===== src/rtl/mac_drain.sv =====
// Drains the FP16 MAC accumulator: counts products per kernel window, captures the sum
// (optional ReLU) into a small FWFT FIFO, and pulses an accumulator clear.
module mac_drain #(
  parameter int KERNEL_SIZE = 9,
  parameter int FIFO_DEPTH  = 4,
  parameter int RELU_EN     = 1
) (
  input  logic        clk,
  input  logic        rst,
  input  logic [15:0] mac_out,
  input  logic        in_valid,
  output logic        stall,
  output logic        acc_clear,
  output logic [15:0] out_data,
  output logic        out_valid,
  input  logic        out_ready,
  output logic        err
);

  localparam int PW = $clog2(FIFO_DEPTH);
  localparam int CW = PW + 1;

  typedef enum logic [1:0] {ACCUM, SETTLE, CAPTURE} state_t;

  state_t          state_q, state_d;
  logic [9:0]      prod_cnt_q, prod_cnt_d;
  logic [PW-1:0]   wr_ptr_q, rd_ptr_q;
  logic [CW-1:0]   occ_q, occ_d;
  logic            stall_q, stall_d;
  logic            acc_clear_q, acc_clear_d;
  logic            out_valid_q, out_valid_d;
  logic            err_q, err_d;
  logic [15:0]     mem_q [FIFO_DEPTH];
  logic            accept, push, pop, fifo_full;
  logic [15:0]     result;

  assign accept    = in_valid && !stall_q;
  assign fifo_full = (occ_q == CW'(FIFO_DEPTH));
  assign push      = (state_q == CAPTURE) && !fifo_full;
  assign pop       = out_valid_q && out_ready;
  // ReLU only inspects the sign bit, so -0 also collapses to +0
  assign result    = ((RELU_EN != 0) && mac_out[15]) ? 16'h0000 : mac_out;

  always_comb begin
    state_d    = state_q;
    prod_cnt_d = prod_cnt_q;
    case (state_q)
      ACCUM: begin
        if (accept) begin
          if (prod_cnt_q == 10'(KERNEL_SIZE - 1)) begin
            prod_cnt_d = '0;
            state_d    = SETTLE;
          end else begin
            prod_cnt_d = prod_cnt_q + 10'd1;
          end
        end
      end
      SETTLE:  state_d = CAPTURE;
      CAPTURE: if (push) state_d = ACCUM;
      default: state_d = ACCUM;
    endcase
    occ_d       = occ_q + CW'(push) - CW'(pop);
    stall_d     = (state_d != ACCUM);
    // Clear is registered, so predict next cycle's push from next-state occupancy
    acc_clear_d = (state_d == CAPTURE) && (occ_d != CW'(FIFO_DEPTH));
    out_valid_d = (occ_d != '0);
    err_d       = err_q || (in_valid && stall_q);
  end

  always_ff @(posedge clk or negedge rst) begin
    if (!rst) begin
      state_q     <= ACCUM;
      prod_cnt_q  <= '0;
      wr_ptr_q    <= '0;
      rd_ptr_q    <= '0;
      occ_q       <= '0;
      stall_q     <= 1'b0;
      acc_clear_q <= 1'b0;
      out_valid_q <= 1'b0;
      err_q       <= 1'b0;
    end else begin
      state_q     <= state_d;
      prod_cnt_q  <= prod_cnt_d;
      occ_q       <= occ_d;
      stall_q     <= stall_d;
      acc_clear_q <= acc_clear_d;
      out_valid_q <= out_valid_d;
      err_q       <= err_d;
      if (push) wr_ptr_q <= wr_ptr_q + PW'(1);
      if (pop)  rd_ptr_q <= rd_ptr_q + PW'(1);
    end
  end

  always_ff @(posedge clk or negedge rst) begin
    if (!rst) begin
      for (int i = 0; i < FIFO_DEPTH; i++) mem_q[i] <= 16'h0000;
    end else if (push) begin
      mem_q[wr_ptr_q] <= result;
    end
  end

  assign stall     = stall_q;
  assign acc_clear = acc_clear_q;
  assign out_valid = out_valid_q;
  assign out_data  = mem_q[rd_ptr_q];
  assign err       = err_q;

endmodule

===== config.mk =====
export PLATFORM = ihp-sg13g2
export DESIGN_NAME = mac_drain
export DESIGN_NICKNAME = d
export VERILOG_FILES = /design/src/rtl/mac_drain.sv
export SDC_FILE = /design/constraint.sdc
export NUM_CORES = 1
export LEC_CHECK = 0
export ABC_AREA = 1
export CELL_PAD_IN_SITES_DETAIL_PLACEMENT = 1
export CELL_PAD_IN_SITES_GLOBAL_PLACEMENT = 1
export CORE_ASPECT_RATIO = 0.5
export CORE_MARGIN = 20
export CORE_UTILIZATION = 30
export CTS_CLUSTER_DIAMETER = 40
export DETAILED_ROUTE_END_ITERATION = 8
export DONT_BUFFER_PORTS = 1
export HOLD_SLACK_MARGIN = 0.12
export PLACE_DENSITY_LB_ADDON = 0.1
export SLEW_MARGIN = 25
export SYNTH_ARGS = -nofsm -noshare
export SYNTH_HDL_FRONTEND = slang
export SYNTH_SLANG_ARGS = --single-unit

===== constraint.sdc =====
create_clock -name clk -period 3.3 [get_ports clk]
set_input_delay 0.33 -clock clk [delete_from_list [all_inputs] [get_ports clk]]
set_output_delay 0.33 -clock clk [all_outputs]
set_load 0.1 [all_outputs]

Word-level counts from Yosys, hierarchy flattened
Index checks and enable logic that the tools add are counted.
{ "op_classes": {"addsub": 5, "mul": 0, "div": 0, "order_cmp": 3, "eq_ne": 6, "shifts": 0, "n_mux": 12, "bitwise_logic": 2, "n_reduce_logical": 13} }
{ "ops": {"columns": ["cell", "count"], "rows": [
  ["64-bit bitwise mux", 1],
  ["16-bit two-way mux", 3],
  ["16-bit binary-select mux with 2-bit select", 1],
  ["16-bit demux with 2-bit select", 1],
  ["15-bit two-way mux", 1],
  ["10-bit by 1-bit adder with 10-bit output, second input constant", 1],
  ["10-bit by 4-bit equality test with 1-bit output, second input constant", 1],
  ["10-bit two-way mux", 1],
  ["3-bit greater-or-equal comparator, second input constant", 2],
  ["1-bit logical AND", 6],
  ["2-bit two-way mux", 3],
  ["2-bit inverter with 3-bit output", 2],
  ["2-bit one-hot mux with 3 select lines", 1],
  ["2-bit by 1-bit adder with 2-bit output, second input constant", 2],
  ["2-bit equality test, second input constant", 2],
  ["3-bit by 1-bit adder with 3-bit output", 1],
  ["3-bit equality test, second input constant", 1],
  ["3-bit by 1-bit < comparator with 1-bit output, second input constant", 1],
  ["3-bit != test, second input constant", 1],
  ["3-bit nonzero test", 1],
  ["3-bit by 1-bit subtractor with 3-bit output", 1],
  ["2-bit by 1-bit equality test with 1-bit output, second input constant", 1],
  ["1-bit zero test", 2],
  ["2-bit zero test", 1],
  ["other kinds (3)", 3]
]} }
{ "word_totals": {"register_bits": 87, "latch_bits": 0, "mem_bits_rw": 0, "rom_bits": 0, "inputBits": 20, "output_inout_bits": 20, "wordCells": 54, "memories": 0} }

Depth between registers and ports, before layout
Gate-level depths: netlist of run 1.
{ "logic_depth": {"depth_word": 7, "ltp_mapped": 10, "depth_no_buf": 10} }

Least setup slack after synthesis of run 1
Ideal clock, no wire load.
{ "synth_timing": {"kind": "register to output", "startpoint": "register rd_ptr_q[1]", "endpoint": "output port out_data[0]", "arrival_time_ns": 1.221, "slack_ns": 1.749, "stages_incl_launch_ff": 6, "path_buffers": 2, "cell_sequence": "dfrbpq_1 buf_1 inv_1 buf_1 a21oi_1 a22oi_1"} }
{ "synth_via": {"elab_chain_len": 4} }
{ "synth_lines": {"columns": ["item", "line_no", "rtl"], "rows": [
  ["from (decl)", "27", "logic [PW-1:0] wr_ptr_q, rd_ptr_q;"],
  ["from (signal assigned)", "90", "if (pop) rd_ptr_q <= rd_ptr_q + PW'(1);"],
  ["2-bit inverter with 3-bit output (implied by the code)", "105", "assign out_data = mem_q[rd_ptr_q];"],
  ["16-bit binary-select mux with 2-bit select", "105", null],
  ["16-bit two-way mux (implied by the code) (2 in a row)", "105", null],
  ["to (decl)", "14", "output logic [15:0] out_data,"]
]} }
Every way passes these cells. The select of a mux whose other input is x is not followed.

Worst setup path after layout of run 1
{ "layout_timing": {"startpoint": "register rd_ptr_q[0]", "endpoint": "output port out_data[6]"} }
The elaborated chain is that of the path after synthesis.

==> reports/results.ini, run 1 <==
[status]
status = complete, but fails checks
violations = fanout limit

[yosys]
ys_seq_elements = 83
synth_cell_types = 30
avgSynthCellArea_um2 = 20.5
synth_nets = 364
netlist_instances = 344
yosysSeqAreaShare = 0.575
synth_top_flop_cell = dfrbpq_1
syn_area_um2 = 7070
yosys_warnings = 1

[detailed_routing]
routedWlPerCell_um = 33.4
drt-metal2-wl_mm = 6.70
num_vias = 2544
routed-wl-metal3_mm = 6.21
wl_metal4_um = 130
routed_wl_mm = 13.0
viasPerCell = 6.52
firstDrtPassIters = 4
drt_iter0_markers = 142
drtAntennaViolNets = 0
drc_errors = 0

[final_layout]
area_growth_pct = 11.8
diodes = 0
utilization = 0.345
drive_gt1_frac = 0.105
final_cell_count_no_fill = 390
final_cell_area_um2 = 7900
num-nets-final = 399

[clock_network]
tritoncts = built
cts_root_buf = buf_8
cts_buffers = 17
postCtsHoldBufs = 0
cts.sinks = 83
clockBufferDepth = 2
cts-resized-gates = 0
cts_setup_buffers = 0
clk_pin_slew_ns = 0.03
clk_latency_ns = 0.30
htreeDepth = 4

[worst_setup_path]
worst_r2r_endpoint = out_valid
reg2reg_depth = 7
worstReg2RegStart = out_valid
rrSetupSlack_ns = 1.59
worst_ep_required_time_ns = 2.97
crit_path_max_fanout = 8
arrival_ns = 1.52
endpoint_kind = primary output
crit_type = reg -> out
start_kind = flip-flop

[power_and_ir_drop]
ir_worst_vdd_mv = 3.02
p_leak_nw = 959
power.density_nw_per_um2 = 463

[placement]
place_area_um2 = 7080
gp_congestion = 0.472
place_hpwl_mm = 9.17
numPortBuffers = 0
placedCellCount = 360

[floorplanning]
die_x_um = 257
num_rows = 28
die_area_um2 = 38200
core_um2 = 22900
start_util = 0.309
tapCellCount = 0
die_y_um = 149
num_io_pins = 40

[timing]
final.setup.tns_ns = 0
finalCritPeriodShare = 0.560
drv_fanout = 1
worst_pin_slew_ns = 0.452
max_freq_ghz = 0.541
slew_headroom = 0.820
setup_viol = 0
finalMaxSlewViolations = 0
rsz0062_at_grt = false
finalHoldViolCount = 0
period_minus_slack_ns = 1.85
skew_ns = 0.0166

[min_path]
hold_path.class = in -> async

[global_route]
metal2_usage = 0.109
use_metal4 = 0
busiest_layer = Metal2
grt_max_degree = 84
metal3_usage = 0.0847
grt_usage = 0.0478
grt_pass1_wl_mm = 20.4
grt-ovfl-total = 0
grt_pass1_vias = 2935
grt_antenna_before_repair = 0

[job]
cap_violations = 0

[metal layers]
metal / vias to the layer above / part of all wire
Metal1: 1313 / -
Metal2: 1207 / 0.51
Metal3: 24 / 0.48
Metal4: 0 / 0.010
Metal5: - / 0
[synthesized netlist by cell type, types with 4 or more instances]
cell / count / area, um^2
buf_1: 12 / 87.1
a22oi_1: 15 / 163
nor2b_1: 19 / 172
nand2_1: 40 / 290
buf_8: 6 / 142
mux2_2: 10 / 200
a21oi_1: 34 / 308
mux2_1: 50 / 907
inv_1: 16 / 87.1
nor3_1: 4 / 36.3
xnor2_1: 10 / 145
nand3_1: 5 / 45.4
nor2_1: 9 / 65.3
dfrbpq_1: 83 / 4070
nand2_2: 4 / 43.5
[how the worst max path moves through the flow]
stage	from	end	slack, ns
floorplan	rd_ptr_q[1]	out_data[0]	1.75
global placement	out_valid	out_valid	1.71
finish	rd_ptr_q[0]	out_data[6]	1.45
detailed placement	out_valid	out_valid	1.61
CTS	rd_ptr_q[0]	out_data[7]	1.41
global route	rd_ptr_q[0]	out_data[7]	1.35
[cell families (layout without fill, tap and decap cells)]
group           after synthesis  count (layout)  share of synthesized area
simple gates                 95              95                      0.116
flops                        83              83                      0.575
mux                          60              60                      0.157
compound gates               54              54                     0.0744
buf+inv                      38              84                     0.0503
xor+xnor                     13              13                     0.0267
other cells                   1               1                    0.00103
[sequential cells by signal, indices dropped and copies added, names as in the netlist]
| signal | flops |
|---|---|
| mem_q | 60 |
| prod_cnt_q | 10 |
| occ_q | 3 |
| rd_ptr_q | 2 |
| state_q | 2 |
| wr_ptr_q | 2 |
| acc_clear | 1 |
| err | 1 |
| out_valid | 1 |
| stall | 1 |
[through the flow]
step	worst slack (ns)	power, mW	hold WS [ns]
3_5_place_dp	1.61	2.60	0.285
5_1_grt	1.35	3.81	0.128
6_report	1.45	3.66	0.135
4_1_cts	1.41	3.70	0.138
2_1_floorplan	1.75	2.42	0.267
3_3_place_gp	1.71	2.60	0.284
[cell usage in the layout, fill, tap and decap left out, drive strengths merged]
cell type,synthesis,final
mux2,60,60
nor2b,20,20
a21oi,35,35
and2,2,2
a21o,1,1
a22oi,15,15
nand2,44,44
inv,19,32
xnor2,10,10
nor4,3,3
nand4,2,2
nand2b,1,1
dfrbpq,83,83
nor3,7,7
o21ai,3,3
nor2,11,11
xor2,3,3
buf,19,52
tielo,1,1
nand3,5,5
[final cells by class]
cell class	instances	area [um^2]
Fill cell	1522	15000
Sequential cell	83	4070
Tie cell	1	7.26
Multi-Input combinational cell	222	2640
Inverter	19	112
Clock buffer	17	749
Timing Repair Buffer	35	254
Clock inverter	13	70.8
[where the power goes]
| group | internal, mW | total (mW) | switching [mW] |
|---|---|---|---|
| Combinational | 0.217 | 0.860 | 0.644 |
| Clock | 0.737 | 1.08 | 0.343 |
| Sequential | 1.61 | 1.72 | 0.110 |
[critical path, stage by stage (launching register included)]
cell,delay (ns)
dfrbpq_1,0.17
inv_1,0.11
buf_1,0.20
buf_1,0.20
nand2_1,0.08
a22oi_1,0.10
buf_1,0.36
Power figures use the tool's default switching activity.
==> run 2: changes to the inputs <==
--- a/config.mk
+++ b/config.mk
@@ -5,7 +5,7 @@
 export SDC_FILE = /design/constraint.sdc
 export NUM_CORES = 1
 export LEC_CHECK = 0
-export ABC_AREA = 1
+export ABC_AREA = 0
 export CELL_PAD_IN_SITES_DETAIL_PLACEMENT = 1
 export CELL_PAD_IN_SITES_GLOBAL_PLACEMENT = 1
 export CORE_ASPECT_RATIO = 0.5
==> constraint.sdc (replaced) <==
create_clock -name clk -period 1.9 [get_ports clk]
set_input_delay 0.19 -clock clk [delete_from_list [all_inputs] [get_ports clk]]
set_output_delay 0.19 -clock clk [all_outputs]
set_load 0.1 [all_outputs]
==> run 2 against run 1 <==
The run still ends with fanout limit unresolved. Critical path type unchanged. Critical path depth is 4 lower. Critical endpoint is now out_data[9]. Final cell count is 17% lower. Combinational power is 84% higher. Highest routed layer unchanged.
==> reports/results.ini, run 2 <==
[floorplanning]
die_y_um = 147
die_x_um = 254
start_util = 0.315
die_area_um2 = 37400
core_um2 = 21800
tapCellCount = 0
num_rows = 27
num_io_pins = 40

[power_and_ir_drop]
p_sw_mw = 1.75
clock_power_share = 0.273
ir_worst_vdd_mv = 3.29
p_int_mw = 5.07
p_leak_nw = 903
power.density_nw_per_um2 = 850
power_frac_comb = 0.231
seqPwrFrac = 0.496
swShare = 0.257

[yosys]
avgSynthCellArea_um2 = 25.8
synth_nets = 287
netlist_instances = 267
synth_compound_area_frac = 0.0203
syn_area_um2 = 6890
synth_cell_types = 30
yosys.area_share.xor_xnor = 0.0316
netlist_top_cells_area = dfrbpq_1, mux2_1, mux4_1
synth.area.mux_share = 0.245
yosysSeqAreaShare = 0.591
synthSimpleGateAreaFrac = 0.0859
synth_top_flop_cell = dfrbpq_1
ys_seq_elements = 83
yosys_warnings = 1
synth_most_common_cell = dfrbpq_1
yosysTopAreaCell = dfrbpq_1
synth_top_area_share = 0.591
synth_comb_area_leader = multiplexers
synth_common_cells = dfrbpq_1, mux2_1, mux4_1, nor2b_1, xnor2_1

[final_layout]
diodes = 0
regMostFlops = mem_q
area_growth_pct = 16.7
largest_reg_flops = 60
n_fill_cell = 1382
final_cell_count_no_fill = 322
drive_gt1_frac = 0.0901
num-nets-final = 331
multi_input_comb_area_um2 = 2640
utilization = 0.368
reg_top3 = mem_q x60, prod_cnt_q x10, occ_q x3
regArea_um2 = 4070
layout_commonest_cell = dfrbpq_1
final_cell_mix = dfrbpq_1, mux2_1, buf_1, dlygate4sd3_1, buf_16

[worst_setup_path]
start_kind = flip-flop
slowest_delay_ns = 0.55
worst_ep_required_time_ns = 1.71
endpoint_kind = primary output
worstReg2RegStart = occ_q[1]
crit_family = multiplexers
startpoint = rd_ptr_q[0]
crit_path_max_fanout = 8
arrival_ns = 1.50
crit_type = reg -> out
slowest_stage = mux4_1
crit_chain = buf_1 > mux4_1
cp_num_buf_inv = 1

[clock_network]
cts_buffers = 17
htreeDepth = 4
clk_pin_slew_ns = 0.03
cts-resized-gates = 0
tritoncts = built
cts_root_buf = buf_8
clk_latency_ns = 0.29
cts.sinks = 83
clockBufferDepth = 2

[detailed_routing]
drt-metal2-wl_mm = 6.65
firstDrtPassIters = 4
routedWlPerCell_um = 39.3
wl_metal4_um = 26
drtAntennaViolNets = 0
viasPerCell = 6.96
drt_iter0_markers = 77
routed-wl-metal3_mm = 5.99
drc_errors = 0
num_vias = 2242
routed_wl_mm = 12.7

[status]
violations = fanout limit
status = complete, but fails checks

[placement]
gp_congestion = 0.482
dp_slack_ns = 0.321
placedCellCount = 271
place_hpwl_mm = 7.82
numPortBuffers = 0

[timing]
rsz0062_at_grt = false
finalCritPeriodShare = 0.892
drv_fanout = 3
skew_ns = 0.00491
setup_viol = 0
finalHoldViolCount = 0
max_freq_ghz = 0.590
hold_slack_ns = 0.114
worst_pin_slew_ns = 0.659
fin_ws_ns = 0.205
finalMaxSlewViolations = 0
slew_headroom = 0.737
final.setup.tns_ns = 0
period_minus_slack_ns = 1.69

[global_route]
grt-ovfl-total = 0
grt_pass1_wl_mm = 18.3
grt_max_degree = 84
grt_pass1_vias = 2554
grt_antenna_before_repair = 0
grt_usage = 0.0442

[min_path]
hold_path.class = in -> async

[job]
cap_violations = 0

==> run 2: cell count changes after synthesis, moves of 6 or more <==
cell,before,now
inv_1,16,3
nand2b_1,1,7
nand2_1,40,5
mux4_1,0,15
a21oi_1,34,2
a22oi_1,15,2
buf_1,12,5
==> run 2: power by group through the flow <==
stage	registers, mW	clock network, mW	logic, mW
after detailed placement	3.40	0	1.54
after global routing	3.43	1.97	1.67
final	3.38	1.86	1.58
after floorplan	3.33	0	1.37
after global placement	3.40	0	1.54
after CTS	3.39	1.90	1.57
==> run 2: area by class of cell <==
| class | instances | area share |
|---|---|---|
| Clock buffer | 17 | 0.0933 |
| Clock inverter | 13 | 0.00881 |
| Inverter | 3 | 0.00203 |
| Multi-Input combinational cell | 167 | 0.328 |
| Sequential cell | 83 | 0.506 |
| Tie cell | 1 | 0.000904 |
| Timing Repair Buffer | 38 | 0.0603 |
==> run 2: layer usage <==
layer	track usage	share of wire	up-vias
Metal1	-	-	1148
Metal2	0.106	0.52	1089
Metal3	0.0744	0.47	5
Metal4	0	0.0021	0
Metal5	0	0	-
==> run 2: final timing paths <==
kind                                  to  slack, ns  cells past startpoint
max                          out_data[9]       0.21                      2
min                            mem_q[54]       0.11                      1
max reg2reg                    mem_q[58]       0.37                      6
min reg2reg                prod_cnt_q[9]       0.29                      1
max in group asynchronous      mem_q[33]       0.90                      1
min in group clk               mem_q[22]       0.14                      2
==> run 2: kinds of logic (layout without fill, tap and decap cells) <==
kind of cell / count (synthesis) / count (layout)
buffers and inverters: 16 / 71
xor gates and xnor gates: 15 / 15
DFF: 83 / 83
and+or+nand+nor: 62 / 62
muxes: 76 / 76
other: 1 / 1
AOI/OAI and AO/OA: 14 / 14
==> run 2: worst reg2reg max path: stages (launching register included) <==
cell	delay, ns
dfrbpq_1	0.23
nand2b_1	0.17
or2_1	0.15
nand4_1	0.05
buf_1	0.26
buf_1	0.33
mux2_1	0.22
==> run 2: through the flow <==
stage	area, um^2	total power [mW]
final	8030	6.83
after global routing	8030	7.07
after CTS	7860	6.85
after detailed placement	6860	4.95
after global placement	6860	4.93
after floorplan	6890	4.71
==> run 2: what timing repair did <==
| item | 4_1_cts | 5_1_grt |
|---|---|---|
| hold buffers | 11 | 8 |
| hold endpoints to repair | 115 | 9 |
| setup buffers | 0 | 0 |
| setup endpoints to repair | 0 | 0 |
==> run 3: changes to the inputs <==
==> constraint.sdc (replaced) <==
create_clock -name clk -period 1.4 [get_ports clk]
set_input_delay 0.14 -clock clk [delete_from_list [all_inputs] [get_ports clk]]
set_output_delay 0.14 -clock clk [all_outputs]
set_load 0.1 [all_outputs]
==> run 3 against run 2 <==
Worst setup slack got worse by 0.093 ns. Die area unchanged. Sequential share of layout area fell by 2.1 points. Cell area is 4.3% higher. Final cell count up 8.7%. Hold slack improved by 0.17 ns. Highest routed layer unchanged. Global-route usage is 0.13 points higher. Routed wire length is 3.0% lower. The flow still finishes with violations (fanout limit).
==> reports/results.ini, run 3 (same netlist as run 2, synthesis figures left out) <==
[worst_setup_path]
crit_family = buffers and inverters
start_kind = flip-flop
reg2reg_depth = 6
arrival_ns = 1.15
cp.depth = 3
worstReg2RegStart = occ_q[2]
startpoint = rd_ptr_q[0]
rrSetupSlack_ns = 0.12
slowest_delay_ns = 0.25
cp_num_buf_inv = 2
crit_chain = buf_4 > mux4_1 > buf_2
crit_path_max_fanout = 7
worst_ep_required_time_ns = 1.26
endpoint_kind = primary output
cp-endpoint = out_data[6]
crit_type = reg -> out
worst_r2r_endpoint = mem_q[60]
slowest_stage = mux4_1

[timing]
drv_fanout = 3
rsz0062_at_grt = false
finalMaxSlewViolations = 0
skew_ns = 0.00641
setup_viol = 0
final.setup.tns_ns = 0
hold_slack_ns = 0.288
finalHoldViolCount = 0
period_minus_slack_ns = 1.29
max_freq_ghz = 0.776
worst_pin_slew_ns = 0.735
slew_headroom = 0.707
finalCritPeriodShare = 0.920

[power_and_ir_drop]
clock_power_share = 0.266
p_int_mw = 7.07
swShare = 0.255
p_leak_nw = 886
power_frac_comb = 0.259
seqPwrFrac = 0.474
p_sw_mw = 2.42
ir_worst_vdd_mv = 5.62
power.density_nw_per_um2 = 1130

[final_layout]
layout_commonest_cell = dfrbpq_1
num-nets-final = 359
final_cell_mix = dfrbpq_1, mux2_1, buf_1, dlygate4sd3_1, buf_16
area_growth_pct = 21.7
regMostFlops = mem_q
diodes = 0
drive_gt1_frac = 0.149
largest_reg_flops = 60
reg_top3 = mem_q x60, prod_cnt_q x10, occ_q x3

[detailed_routing]
routedWlPerCell_um = 35.1
drtAntennaViolNets = 0
routed-wl-metal3_mm = 5.62
drt-metal2-wl_mm = 6.65
num_vias = 2369
firstDrtPassIters = 4
routed_wl_mm = 12.3
drt_iter0_markers = 90
drc_errors = 0
viasPerCell = 6.77
wl_metal4_um = 23

[global_route]
grt-ovfl-total = 0
grt_antenna_before_repair = 0
grt_usage = 0.0455
grt_pass1_vias = 2734
grt_pass1_wl_mm = 19.3
grt_max_degree = 84

[status]
status = complete, but fails checks
violations = fanout limit

[clock_network]
tritoncts = built
cts_buffers = 17
clockBufferDepth = 2
cts.sinks = 83
clk_pin_slew_ns = 0.03
clk_latency_ns = 0.29
htreeDepth = 4
cts_root_buf = buf_8

[floorplanning]
die_y_um = 147
die_x_um = 254
core_um2 = 21800
num_rows = 27
start_util = 0.315
num_io_pins = 40
tapCellCount = 0
die_area_um2 = 37400

[min_path]
hold-path-cell-count = 1
min_from = prod_cnt_q[9]
hold_path.class = reg -> reg

[placement]
gp_congestion = 0.482
numPortBuffers = 0
place_hpwl_mm = 8.35

[job]
cap_violations = 0

==> run 3: cell types whose count changed in the layout (fill, tap and decap cells not counted) <==
| cell | change |
|---|---|
| buf_4 | +15 |
| buf_2 | +8 |
| buf_1 | +3 |
| dlygate4sd3_1 | +2 |
==> run 3: how the worst min path moves through the flow <==
| stage | end | slack [ns] |
|---|---|---|
| final | prod_cnt_q[9] | 0.29 |
| after global routing | err | 0.30 |
| after CTS | prod_cnt_q[7] | -0.01 |
| after detailed placement | err | 0.27 |
| after global placement | err | 0.27 |
| after floorplan | acc_clear | 0.24 |
==> run 3: layer usage <==
| metal | share of wire | GRT usage | vias up |
|---|---|---|---|
| Metal3 | 0.46 | 0.0758 | 10 |
| Metal5 | 0 | 0 | - |
| Metal1 | - | - | 1207 |
| Metal4 | 0.0019 | 0 | 0 |
| Metal2 | 0.54 | 0.110 | 1152 |
==> run 3: metrics by stage <==
step	instances	area, um^2	power, mW	utilization	worst slack [ns]
2_1_floorplan	267	6890	6.39	-	0.0408
3_3_place_gp	295	7140	6.90	0.327	0.122
3_5_place_dp	295	7140	6.94	0.327	0.0666
4_1_cts	343	8250	9.54	0.378	0.00503
5_1_grt	350	8380	9.84	0.383	0.00290
6_report	350	8380	9.49	0.383	0.112
==> run 3: repair_timing <==
action                     in CTS  in global routing
hold endpoints to repair      148                 26
hold buffers                   18                  3
setup buffers                   0                  2
gates resized for setup         0                  4
setup endpoints to repair       0                 17
==> run 3: final cells by class <==
class / count / area (um^2)
Clock inverter: 13 / 70.8
Fill cell: 1372 / 13500
Clock buffer: 17 / 749
Inverter: 3 / 16.3
Sequential cell: 83 / 4070
Tie cell: 1 / 7.26
Multi-Input combinational cell: 167 / 2640
Timing Repair Buffer: 66 / 829
==> run 3: power groups by stage <==
| stage | clock network (mW) | logic (mW) | registers [mW] |
|---|---|---|---|
| floorplan | 0 | 1.86 | 4.52 |
| global placement | 0 | 2.38 | 4.52 |
| detailed placement | 0 | 2.41 | 4.53 |
| CTS | 2.58 | 2.45 | 4.51 |
| global route | 2.67 | 2.61 | 4.56 |
| finish | 2.53 | 2.46 | 4.50 |
